--- src/rtl/div_pkg.sv ---
// Shared definitions for the sequential 8-bit divider.
// Holds the FSM state encoding and the number of quotient iterations.
package div_pkg;

  localparam logic [1:0] S_IDLE = 2'd0;
  localparam logic [1:0] S_CALC = 2'd1;
  localparam logic [1:0] S_DONE = 2'd2;

  // One quotient bit is produced per CALC cycle, so this equals the operand width.
  localparam int DIV_ITER = 8;

  typedef enum logic [1:0] {
    ST_IDLE = S_IDLE,
    ST_CALC = S_CALC,
    ST_DONE = S_DONE
  } state_e;

endpackage

--- src/rtl/sub_8_bit.sv ---
// 8-bit subtractor with borrow in and borrow out.
// Ports:
//   a, b : minuend and subtrahend
//   cin  : borrow in
//   sub  : a - b - cin, modulo 256
//   out  : borrow out, 1 when a < b + cin
module sub_8_bit (
  input  logic [7:0] a,
  input  logic [7:0] b,
  input  logic       cin,
  output logic [7:0] sub,
  output logic       out
);

  logic [8:0] diff_s;

  // A 9-bit subtraction leaves the borrow in the top bit.
  always_comb begin
    diff_s = {1'b0, a} - {1'b0, b} - {8'd0, cin};
  end

  assign sub = diff_s[7:0];
  assign out = diff_s[8];

endmodule

--- src/rtl/div_8_bit_seq.sv ---
// Sequential 8-bit unsigned restoring divider.
// It produces one quotient bit per cycle, MSB first. A single sub_8_bit
// compares the shifted partial remainder against the divisor.
// Ports:
//   clk, rst_n        : clock and asynchronous active-low reset
//   start             : request a division; only accepted in IDLE
//   dividend, divisor : operands, captured on the accepted start
//   busy              : high while the iterations run
//   done              : one-cycle pulse when the results become valid
//   quotient          : result, held until the next completed division
//   remainder         : result, held until the next completed division
//   div_by_zero       : set with done when the divisor was zero
module div_8_bit_seq
  import div_pkg::*;
#(
  parameter int WIDTH = 8,
  parameter int CNT_W = 4
) (
  input  logic             clk,
  input  logic             rst_n,
  input  logic             start,
  input  logic [WIDTH-1:0] dividend,
  input  logic [WIDTH-1:0] divisor,
  output logic             busy,
  output logic             done,
  output logic [WIDTH-1:0] quotient,
  output logic [WIDTH-1:0] remainder,
  output logic             div_by_zero
);

  state_e             state_q, state_d;
  logic [WIDTH-1:0]   q_reg_q, q_reg_d;
  logic [WIDTH-1:0]   d_reg_q, d_reg_d;
  logic [WIDTH-1:0]   r_reg_q, r_reg_d;
  logic [CNT_W-1:0]   cnt_q, cnt_d;
  logic               busy_q, busy_d;
  logic               done_q, done_d;
  logic [WIDTH-1:0]   quotient_q, quotient_d;
  logic [WIDTH-1:0]   remainder_q, remainder_d;
  logic               dbz_q, dbz_d;

  logic [WIDTH-1:0]   sub_a_s;
  logic               msb_s;
  logic [WIDTH-1:0]   diff_s;
  logic               borrow_s;
  logic               qbit_s;
  logic [WIDTH-1:0]   r_next_s;
  logic [WIDTH-1:0]   q_next_s;

  // Shift the next dividend bit into the partial remainder. Bit 7 of the
  // remainder that falls out becomes the 9th bit of the shifted value.
  always_comb begin
    sub_a_s = {r_reg_q[WIDTH-2:0], q_reg_q[WIDTH-1]};
    msb_s   = r_reg_q[WIDTH-1];
  end

  sub_8_bit u_sub (
    .a   (sub_a_s),
    .b   (d_reg_q),
    .cin (1'b0),
    .sub (diff_s),
    .out (borrow_s)
  );

  // When msb is set, the 9-bit value is at least 256 and exceeds any divisor,
  // so the subtraction always succeeds. Its mod-256 result is then still exact.
  always_comb begin
    qbit_s   = msb_s | ~borrow_s;
    r_next_s = qbit_s ? diff_s : sub_a_s;
    q_next_s = {q_reg_q[WIDTH-2:0], qbit_s};
  end

  // Next-state and output decode for the IDLE -> CALC -> DONE -> IDLE sequence.
  always_comb begin
    state_d     = state_q;
    q_reg_d     = q_reg_q;
    d_reg_d     = d_reg_q;
    r_reg_d     = r_reg_q;
    cnt_d       = cnt_q;
    busy_d      = 1'b0;
    done_d      = 1'b0;
    quotient_d  = quotient_q;
    remainder_d = remainder_q;
    dbz_d       = dbz_q;
    case (state_q)
      ST_IDLE: begin
        if (start) begin
          if (divisor != {WIDTH{1'b0}}) begin
            q_reg_d = dividend;
            d_reg_d = divisor;
            r_reg_d = {WIDTH{1'b0}};
            cnt_d   = {CNT_W{1'b0}};
            busy_d  = 1'b1;
            state_d = ST_CALC;
          end else begin
            quotient_d  = {WIDTH{1'b1}};
            remainder_d = dividend;
            dbz_d       = 1'b1;
            done_d      = 1'b1;
            state_d     = ST_DONE;
          end
        end else begin
          state_d = ST_IDLE;
        end
      end
      ST_CALC: begin
        q_reg_d = q_next_s;
        r_reg_d = r_next_s;
        cnt_d   = cnt_q + CNT_W'(1);
        if (cnt_q == CNT_W'(DIV_ITER - 1)) begin
          quotient_d  = q_next_s;
          remainder_d = r_next_s;
          dbz_d       = 1'b0;
          done_d      = 1'b1;
          state_d     = ST_DONE;
        end else begin
          busy_d  = 1'b1;
          state_d = ST_CALC;
        end
      end
      ST_DONE: begin
        state_d = ST_IDLE;
      end
      default: begin
        state_d = ST_IDLE;
      end
    endcase
  end

  // State, datapath and registered outputs.
  always_ff @(posedge clk or negedge rst_n) begin
    if (!rst_n) begin
      state_q     <= ST_IDLE;
      q_reg_q     <= {WIDTH{1'b0}};
      d_reg_q     <= {WIDTH{1'b0}};
      r_reg_q     <= {WIDTH{1'b0}};
      cnt_q       <= {CNT_W{1'b0}};
      busy_q      <= 1'b0;
      done_q      <= 1'b0;
      quotient_q  <= {WIDTH{1'b0}};
      remainder_q <= {WIDTH{1'b0}};
      dbz_q       <= 1'b0;
    end else begin
      state_q     <= state_d;
      q_reg_q     <= q_reg_d;
      d_reg_q     <= d_reg_d;
      r_reg_q     <= r_reg_d;
      cnt_q       <= cnt_d;
      busy_q      <= busy_d;
      done_q      <= done_d;
      quotient_q  <= quotient_d;
      remainder_q <= remainder_d;
      dbz_q       <= dbz_d;
    end
  end

  assign busy        = busy_q;
  assign done        = done_q;
  assign quotient    = quotient_q;
  assign remainder   = remainder_q;
  assign div_by_zero = dbz_q;

endmodule
--- config.mk ---
export PLATFORM = asap7
export DESIGN_NAME = div_8_bit_seq
export DESIGN_NICKNAME = d
export VERILOG_FILES = /design/src/rtl/div_pkg.sv /design/src/rtl/sub_8_bit.sv /design/src/rtl/div_8_bit_seq.sv
export SDC_FILE = /design/constraint.sdc
export NUM_CORES = 1
export LEC_CHECK = 0
export BUFFER_PORTS_ARGS = -buffer_cell BUFx2_ASAP7_75t_R
export CORE_ASPECT_RATIO = 0.7
export CORE_MARGIN = 1
export CORE_UTILIZATION = 47
export CORNER = BC
export DETAILED_ROUTE_END_ITERATION = 8
export PLACE_DENSITY_LB_ADDON = 0.25
export SLEW_MARGIN = 30
export SYNTH_ARGS = -nofsm -noshare
export SYNTH_HDL_FRONTEND = slang
export SYNTH_SLANG_ARGS = --single-unit
export TNS_END_PERCENT = 20
--- constraint.sdc ---
# times in ps, capacitances in fF
create_clock -name clk -period 270 [get_ports clk]
set_clock_uncertainty 10 [all_clocks]
set_input_delay 81 -clock clk [delete_from_list [all_inputs] [get_ports clk]]
set_output_delay 81 -clock clk [all_outputs]
set_load 5 [all_outputs]
Yosys cells after proc, flatten, opt, wreduce, memory -nomap -nowiden
Cells that the tools add are included.
{ "classes": {"mux": 34, "reduce_logical": 6, "eq_ne": 6, "addsub": 2, "bitwise": 2} }
{ "op_table": {"columns": ["cell", "count"], "rows": [
  ["8-bit 2-to-1 mux", 11],
  ["8-bit case mux with 2 select lines", 4],
  ["1-bit 2-to-1 mux", 9],
  ["8-bit by 8-bit subtractor with 9-bit output", 1],
  ["4-bit 2-to-1 mux", 2],
  ["2-bit inequality test, second input constant", 4],
  ["4-bit case mux with 2 select lines", 1],
  ["8-bit nonzero test", 1],
  ["2-bit 2-to-1 mux", 3],
  ["1-bit case mux with 2 select lines", 3],
  ["3-bit AND reduction", 2],
  ["4-bit by 1-bit adder with 4-bit output, second input constant", 1],
  ["4-bit by 3-bit equality test with 1-bit output, second input constant", 1],
  ["2-bit case mux with 2 select lines", 1],
  ["4-bit AND reduction", 1],
  ["2-bit by 1-bit equality test with 1-bit output, second input constant", 1],
  ["2-bit logical NOT", 1],
  ["2-bit nonzero test", 1],
  ["1-bit NOT", 1],
  ["1-bit OR", 1]
]} }
{ "word_totals": {"inputBits": 19, "reg_bits": 49, "out_inout_bits": 19, "word_cells": 60} }

Depth between registers and ports, before layout
{ "depth": {"word_depth": 6, "depth_mapped": 10, "depth_no_buf": 9} }

Cells and area by module
Synthesis repeated with hierarchy kept, for this count alone.
{ "hier_totals": {"cells_unflattened": 308, "hier_area_um2": 42.428} }
{ "by_module_without_submodules": {"columns": ["module", "seq_area_each_um2", "n_inst", "cells_per_inst", "area_per_inst_um2"], "rows": [
  ["div_8_bit_seq", 17.817, 1, 264, 37.427],
  ["sub_8_bit", 0.000, 1, 44, 5.001]
]} }

Least setup slack after synthesis
No wires, ideal clock.
{ "synth_timing": {"kind": "input to register", "start": "input port divisor[4]", "end": "register q_reg_q[6]", "required_time_ps": 244.9, "n_path_buf": 1, "setup_ps": 15.1, "arrival_ps": 237.1, "path_stages": 7, "slack_ps": 7.7, "path_cell_list": "OR4x1 -> OR5x1 -> AND3x2 -> OR2x2 -> BUFx6f -> OA211x2 -> AOI21x1"} }
{ "synth_via": {"elab_chain_cells": 3} }
{ "synth_rtl": {"columns": ["item", "line", "rtl"], "rows": [
  ["start: declaration", "div_8_bit_seq.sv:23", "input logic [WIDTH-1:0] divisor,"],
  ["8-bit nonzero test", "div_8_bit_seq.sv:88", "if (divisor != {WIDTH{1'b0}}) begin"],
  ["2-bit inequality test (no source line)", null, null],
  ["3-bit AND reduction (no source line)", null, null],
  ["end signal: assignment", "div_8_bit_seq.sv:134", "q_reg_q <= {WIDTH{1'b0}};"],
  ["end signal: assignment", "div_8_bit_seq.sv:145", "q_reg_q <= q_reg_d;"],
  ["end: declaration", "div_8_bit_seq.sv:32", "logic [WIDTH-1:0] q_reg_q, q_reg_d;"]
]} }
No other way between the ends.
A chain may end at the register's enable or synchronous reset.

Worst setup path in the final report
{ "layout_timing": {"start": "register d_reg_q[0]", "end": "register remainder_q[6], in the netlist remainder[6]"} }
{ "layout_via": {"elab_chain_cells": 6} }
{ "layout_rtl": {"columns": ["item", "line", "rtl"], "rows": [
  ["start: declaration", "div_8_bit_seq.sv:33", "logic [WIDTH-1:0] d_reg_q, d_reg_d;"],
  ["start signal: assignment", "div_8_bit_seq.sv:135", "d_reg_q <= {WIDTH{1'b0}};"],
  ["start signal: assignment", "div_8_bit_seq.sv:146", "d_reg_q <= d_reg_d;"],
  ["8-bit by 8-bit subtractor with 9-bit output *", "sub_8_bit.sv:19", "diff_s = {1'b0, a} - {1'b0, b} - {8'd0, cin};"],
  ["1-bit NOT", "div_8_bit_seq.sv:68", "qbit_s = msb_s | ~borrow_s;"],
  ["1-bit OR", "div_8_bit_seq.sv:68", null],
  ["8-bit 2-to-1 mux *", "div_8_bit_seq.sv:69", "r_next_s = qbit_s ? diff_s : sub_a_s;"],
  ["8-bit 2-to-1 mux *", "div_8_bit_seq.sv:110", "if (cnt_q == CNT_W'(DIV_ITER - 1)) begin"],
  ["8-bit case mux with 2 select lines *", "div_8_bit_seq.sv:85", "case (state_q)"],
  ["end signal: assignment", "div_8_bit_seq.sv:141", "remainder_q <= {WIDTH{1'b0}};"],
  ["end signal: assignment", "div_8_bit_seq.sv:152", "remainder_q <= remainder_d;"],
  ["end: declaration", "div_8_bit_seq.sv:39", "logic [WIDTH-1:0] remainder_q, remainder_d;"]
]} }
Every way passes the cells marked *; elsewhere a longest branch is shown, timed or not. The select of a mux whose other input is x is not followed.

==> results.py <==
metrics = {
    "run_status": {
        "status": "complete, no violations",
    },
    "global_route": {
        "track_usage_pct": 8.34,
        "grt_pass1_vias": 2787,
        "gr-total-overflow": 0,
        "grt_max_degree": 48,
        "grt_pass1_wl_um": 1400,
        "grt_use_m3_pct": 14.6,
        "m2_usage_pct": 22.3,
        "busiest_layer": "M2",
        "grt.m4_usage_pct": 2.46,
    },
    "sta": {
        "hold_viol": 0,
        "fin_crit_sh_pct": 96.4,
        "slew_viol_final": 0,
        "fin_crit_ps": 260,
        "max_clock_freq_mhz": 3840,
        "hold_slack_ps": 29.2,
        "tightest_slew_ps": 163,
        "fin_setup_tns_ps": 0,
        "relSlewSlack_pct": 49.0,
        "rsz0062_at_grt": "no",
        "finalSetupViolations": 0,
    },
    "routing": {
        "num_vias": 3153,
        "drtPass1Iterations": 2,
        "wl_m4_um": 109,
        "m3WireLength_um": 386,
        "drt_iter0_drc": 57,
        "ant_nets": 0,
        "totalWireLength_um": 896,
        "via_per_inst": 7.17,
        "m2_length_um": 380,
        "drc_errors": 0,
        "post_drt_wl_per_cell_um": 2.04,
    },
    "clock_tree": {
        "cts_buffer_depth": 2,
        "cts_made_buffers": 5,
        "cts_root_buf": "BUFx4",
        "htreeDepth": 2,
        "cts_sinks": 47,
        "tritoncts": "built",
        "clk_pin_slew_ps": 21,
        "postCtsSetupRepairBufs": 0,
        "ctsHoldBuffers": 0,
        "clock_latency_ps": 44,
        "cts_resized": 0,
    },
    "logic_synthesis": {
        "netlist_top_cells_count": "DFFASRHQNx1, INVx1, AO21x1",
        "synthXorXnorAreaFrac_pct": 4.22,
        "synth_simple_gate_area_share_pct": 17.1,
        "ys_seq_elements": 47,
        "yosysWarnings": 1,
        "synth_compound_area_share_pct": 27.4,
        "syn_inst": 287,
        "syn_area_per_cell_um2": 0.147,
        "synthArstFlopShare_pct": 100,
        "syn-cell-area_um2": 42.2,
        "yosys-top-cells-area": "DFFASRHQNx1, AOI21x1, AO21x1",
        "yosysTopAreaCell": "DFFASRHQNx1",
        "ys_dominant_reg_cell": "DFFASRHQNx1",
        "synth_comb_area_leader": "compound AO/OA/AOI/OAI gates",
        "synth.distinct_cells": 45,
        "yosysMostFrequentCell": "DFFASRHQNx1",
        "ys_seq_area_share_pct": 42.2,
        "yosysTopAreaCellShare_pct": 42.2,
        "synthAdderAreaFrac_pct": 1.42,
    },
    "critical_path": {
        "regToRegSetupSlack_ps": 10,
        "critPathMaxFanout": 9,
        "arrival_ps": 281,
        "crit_required_ps": 291,
        "crit_type": "reg2reg",
        "cp-start-kind": "flop",
        "cp-startpoint": "d_reg_q[0]",
        "crit_path_end_kind": "flop",
        "r2r_start": "d_reg_q[0]",
        "r2r-end": "remainder[6]",
        "ff2ff_path_depth": 9,
    },
    "cells_and_area": {
        "postLayoutCoreUtil_pct": 56.3,
        "drive_above_1_share_pct": 34.6,
        "post-route-cell-area_um2": 49.7,
        "fill_cells": 507,
        "antenna_cells": 0,
        "syn2layout_area_growth_pct": 17.9,
        "fin_nets": 401,
    },
    "die": {
        "die_h_um": 9.93,
        "dieWidth_um": 13.3,
        "die_area_um2": 132,
        "num_io_pins": 38,
        "coreArea_um2": 88.4,
        "num_rows": 29,
        "floorplan.initialDensity_pct": 47.7,
    },
    "power": {
        "ir_worst_vdd_uv": 17300,
        "power_per_cell_area_nw_per_um2": 43300,
        "leakagePower_nw": 24.9,
        "power_mw": 2.15,
    },
    "min_path": {
        "hold_end": "remainder[2]",
        "holdPathStages": 1,
        "hp-start": "remainder[2]",
        "hp-class": "reg2reg",
    },
    "placed_design": {
        "placed_cell_area_um2": 48.8,
        "port-buffer-count": 37,
        "place_hpwl_um": 701,
        "place_congestion": 0.541,
    },
    "run": {
        "maxCapViolCount": 0,
    },
}
per-stage QoR:
| step | cells | worst slack, ps |
|---|---|---|
| 2_1_floorplan | 333 | 7.73 |
| 3_3_place_gp | 432 | 2.87 |
| 4_1_cts | 440 | 10.4 |
| 3_5_place_dp | 432 | -0.424 |
| 6_report | 440 | 9.68 |
| 5_1_grt | 440 | 2.54 |
logic make-up after synthesis:
group                      count (synthesis)
AOI/OAI and AO/OA                         92
and+or+nand+nor                           77
buffers and inverters                     55
DFF                                       47
xor gates and xnor gates                  11
adders and majority gates                  4
other                                      1
critical path: stages (launching register included):
cell and delay [ps]:
DFFASRHQNx1 45, INVx1 12, AND2x2 18, FAx1 16, INVx1 12, MAJx2 23, AO211x2 23, AND4x2 40
AO32x1 29, OA22x2 17
final cells by class:
| type | count | area, µm² | share of cell area, % |
|---|---|---|---|
| multi-input combinational | 184 | 21.1 | 42.5 |
| sequential | 47 | 17.8 | 35.8 |
| timing repair buffer | 53 | 4.21 | 8.47 |
| tie | 47 | 2.06 | 4.13 |
| inverter | 43 | 1.92 | 3.87 |
| tap | 58 | 1.69 | 3.40 |
| clock buffer | 7 | 0.816 | 1.64 |
| clock inverter | 1 | 0.0875 | 0.176 |
cells in the final DEF (no fill, tap or decap), types with 9 or more instances in the layout:
cell / instances
TIEHIx1: 47
INVx1: 41
BUFx3: 14
NAND2x1: 17
DFFASRHQNx1: 47
AOI21x1: 19
BUFx2: 38
AND2x2: 20
OA211x2: 9
AO21x1: 21
AND3x1: 13
how the worst max path moves through the flow:
| stage | to | slack, ps | cells after the start |
|---|---|---|---|
| finish | remainder[6] | 10 | 9 |
| detailed placement | q_reg_q[1] | -0.4 | 7 |
| floorplan | q_reg_q[6] | 8 | 7 |
| global route | remainder[1] | 3 | 9 |
| CTS | remainder[6] | 10 | 9 |
| global placement | remainder[0] | 3 | 8 |
report_power, final:
part	total, mW	switching [mW]	leakage (nW)	internal, mW
logic	1.40	0.741	18.6	0.660
clock network	0.167	0.0900	0.718	0.0766
registers	0.586	0.120	5.56	0.466
total	2.15	0.951	24.9	1.20
sequential cells by signal, summed over array words and instances (netlist names):
name	cells
remainder	8
q_reg_q	8
d_reg_q	8
busy	1
done	1
r_reg_q	8
quotient	8
div_by_zero	1
cnt_q	4
per-layer routing:
layer | part of all wire, % | vias up
M1 | - | 1139
M2 | 42 | 1769
M3 | 43 | 216
M4 | 12 | 29
M5 | 2.1 | 0
M6 | 0 | 0
M7 | 0 | -
Power figures use the tool's default switching activity.
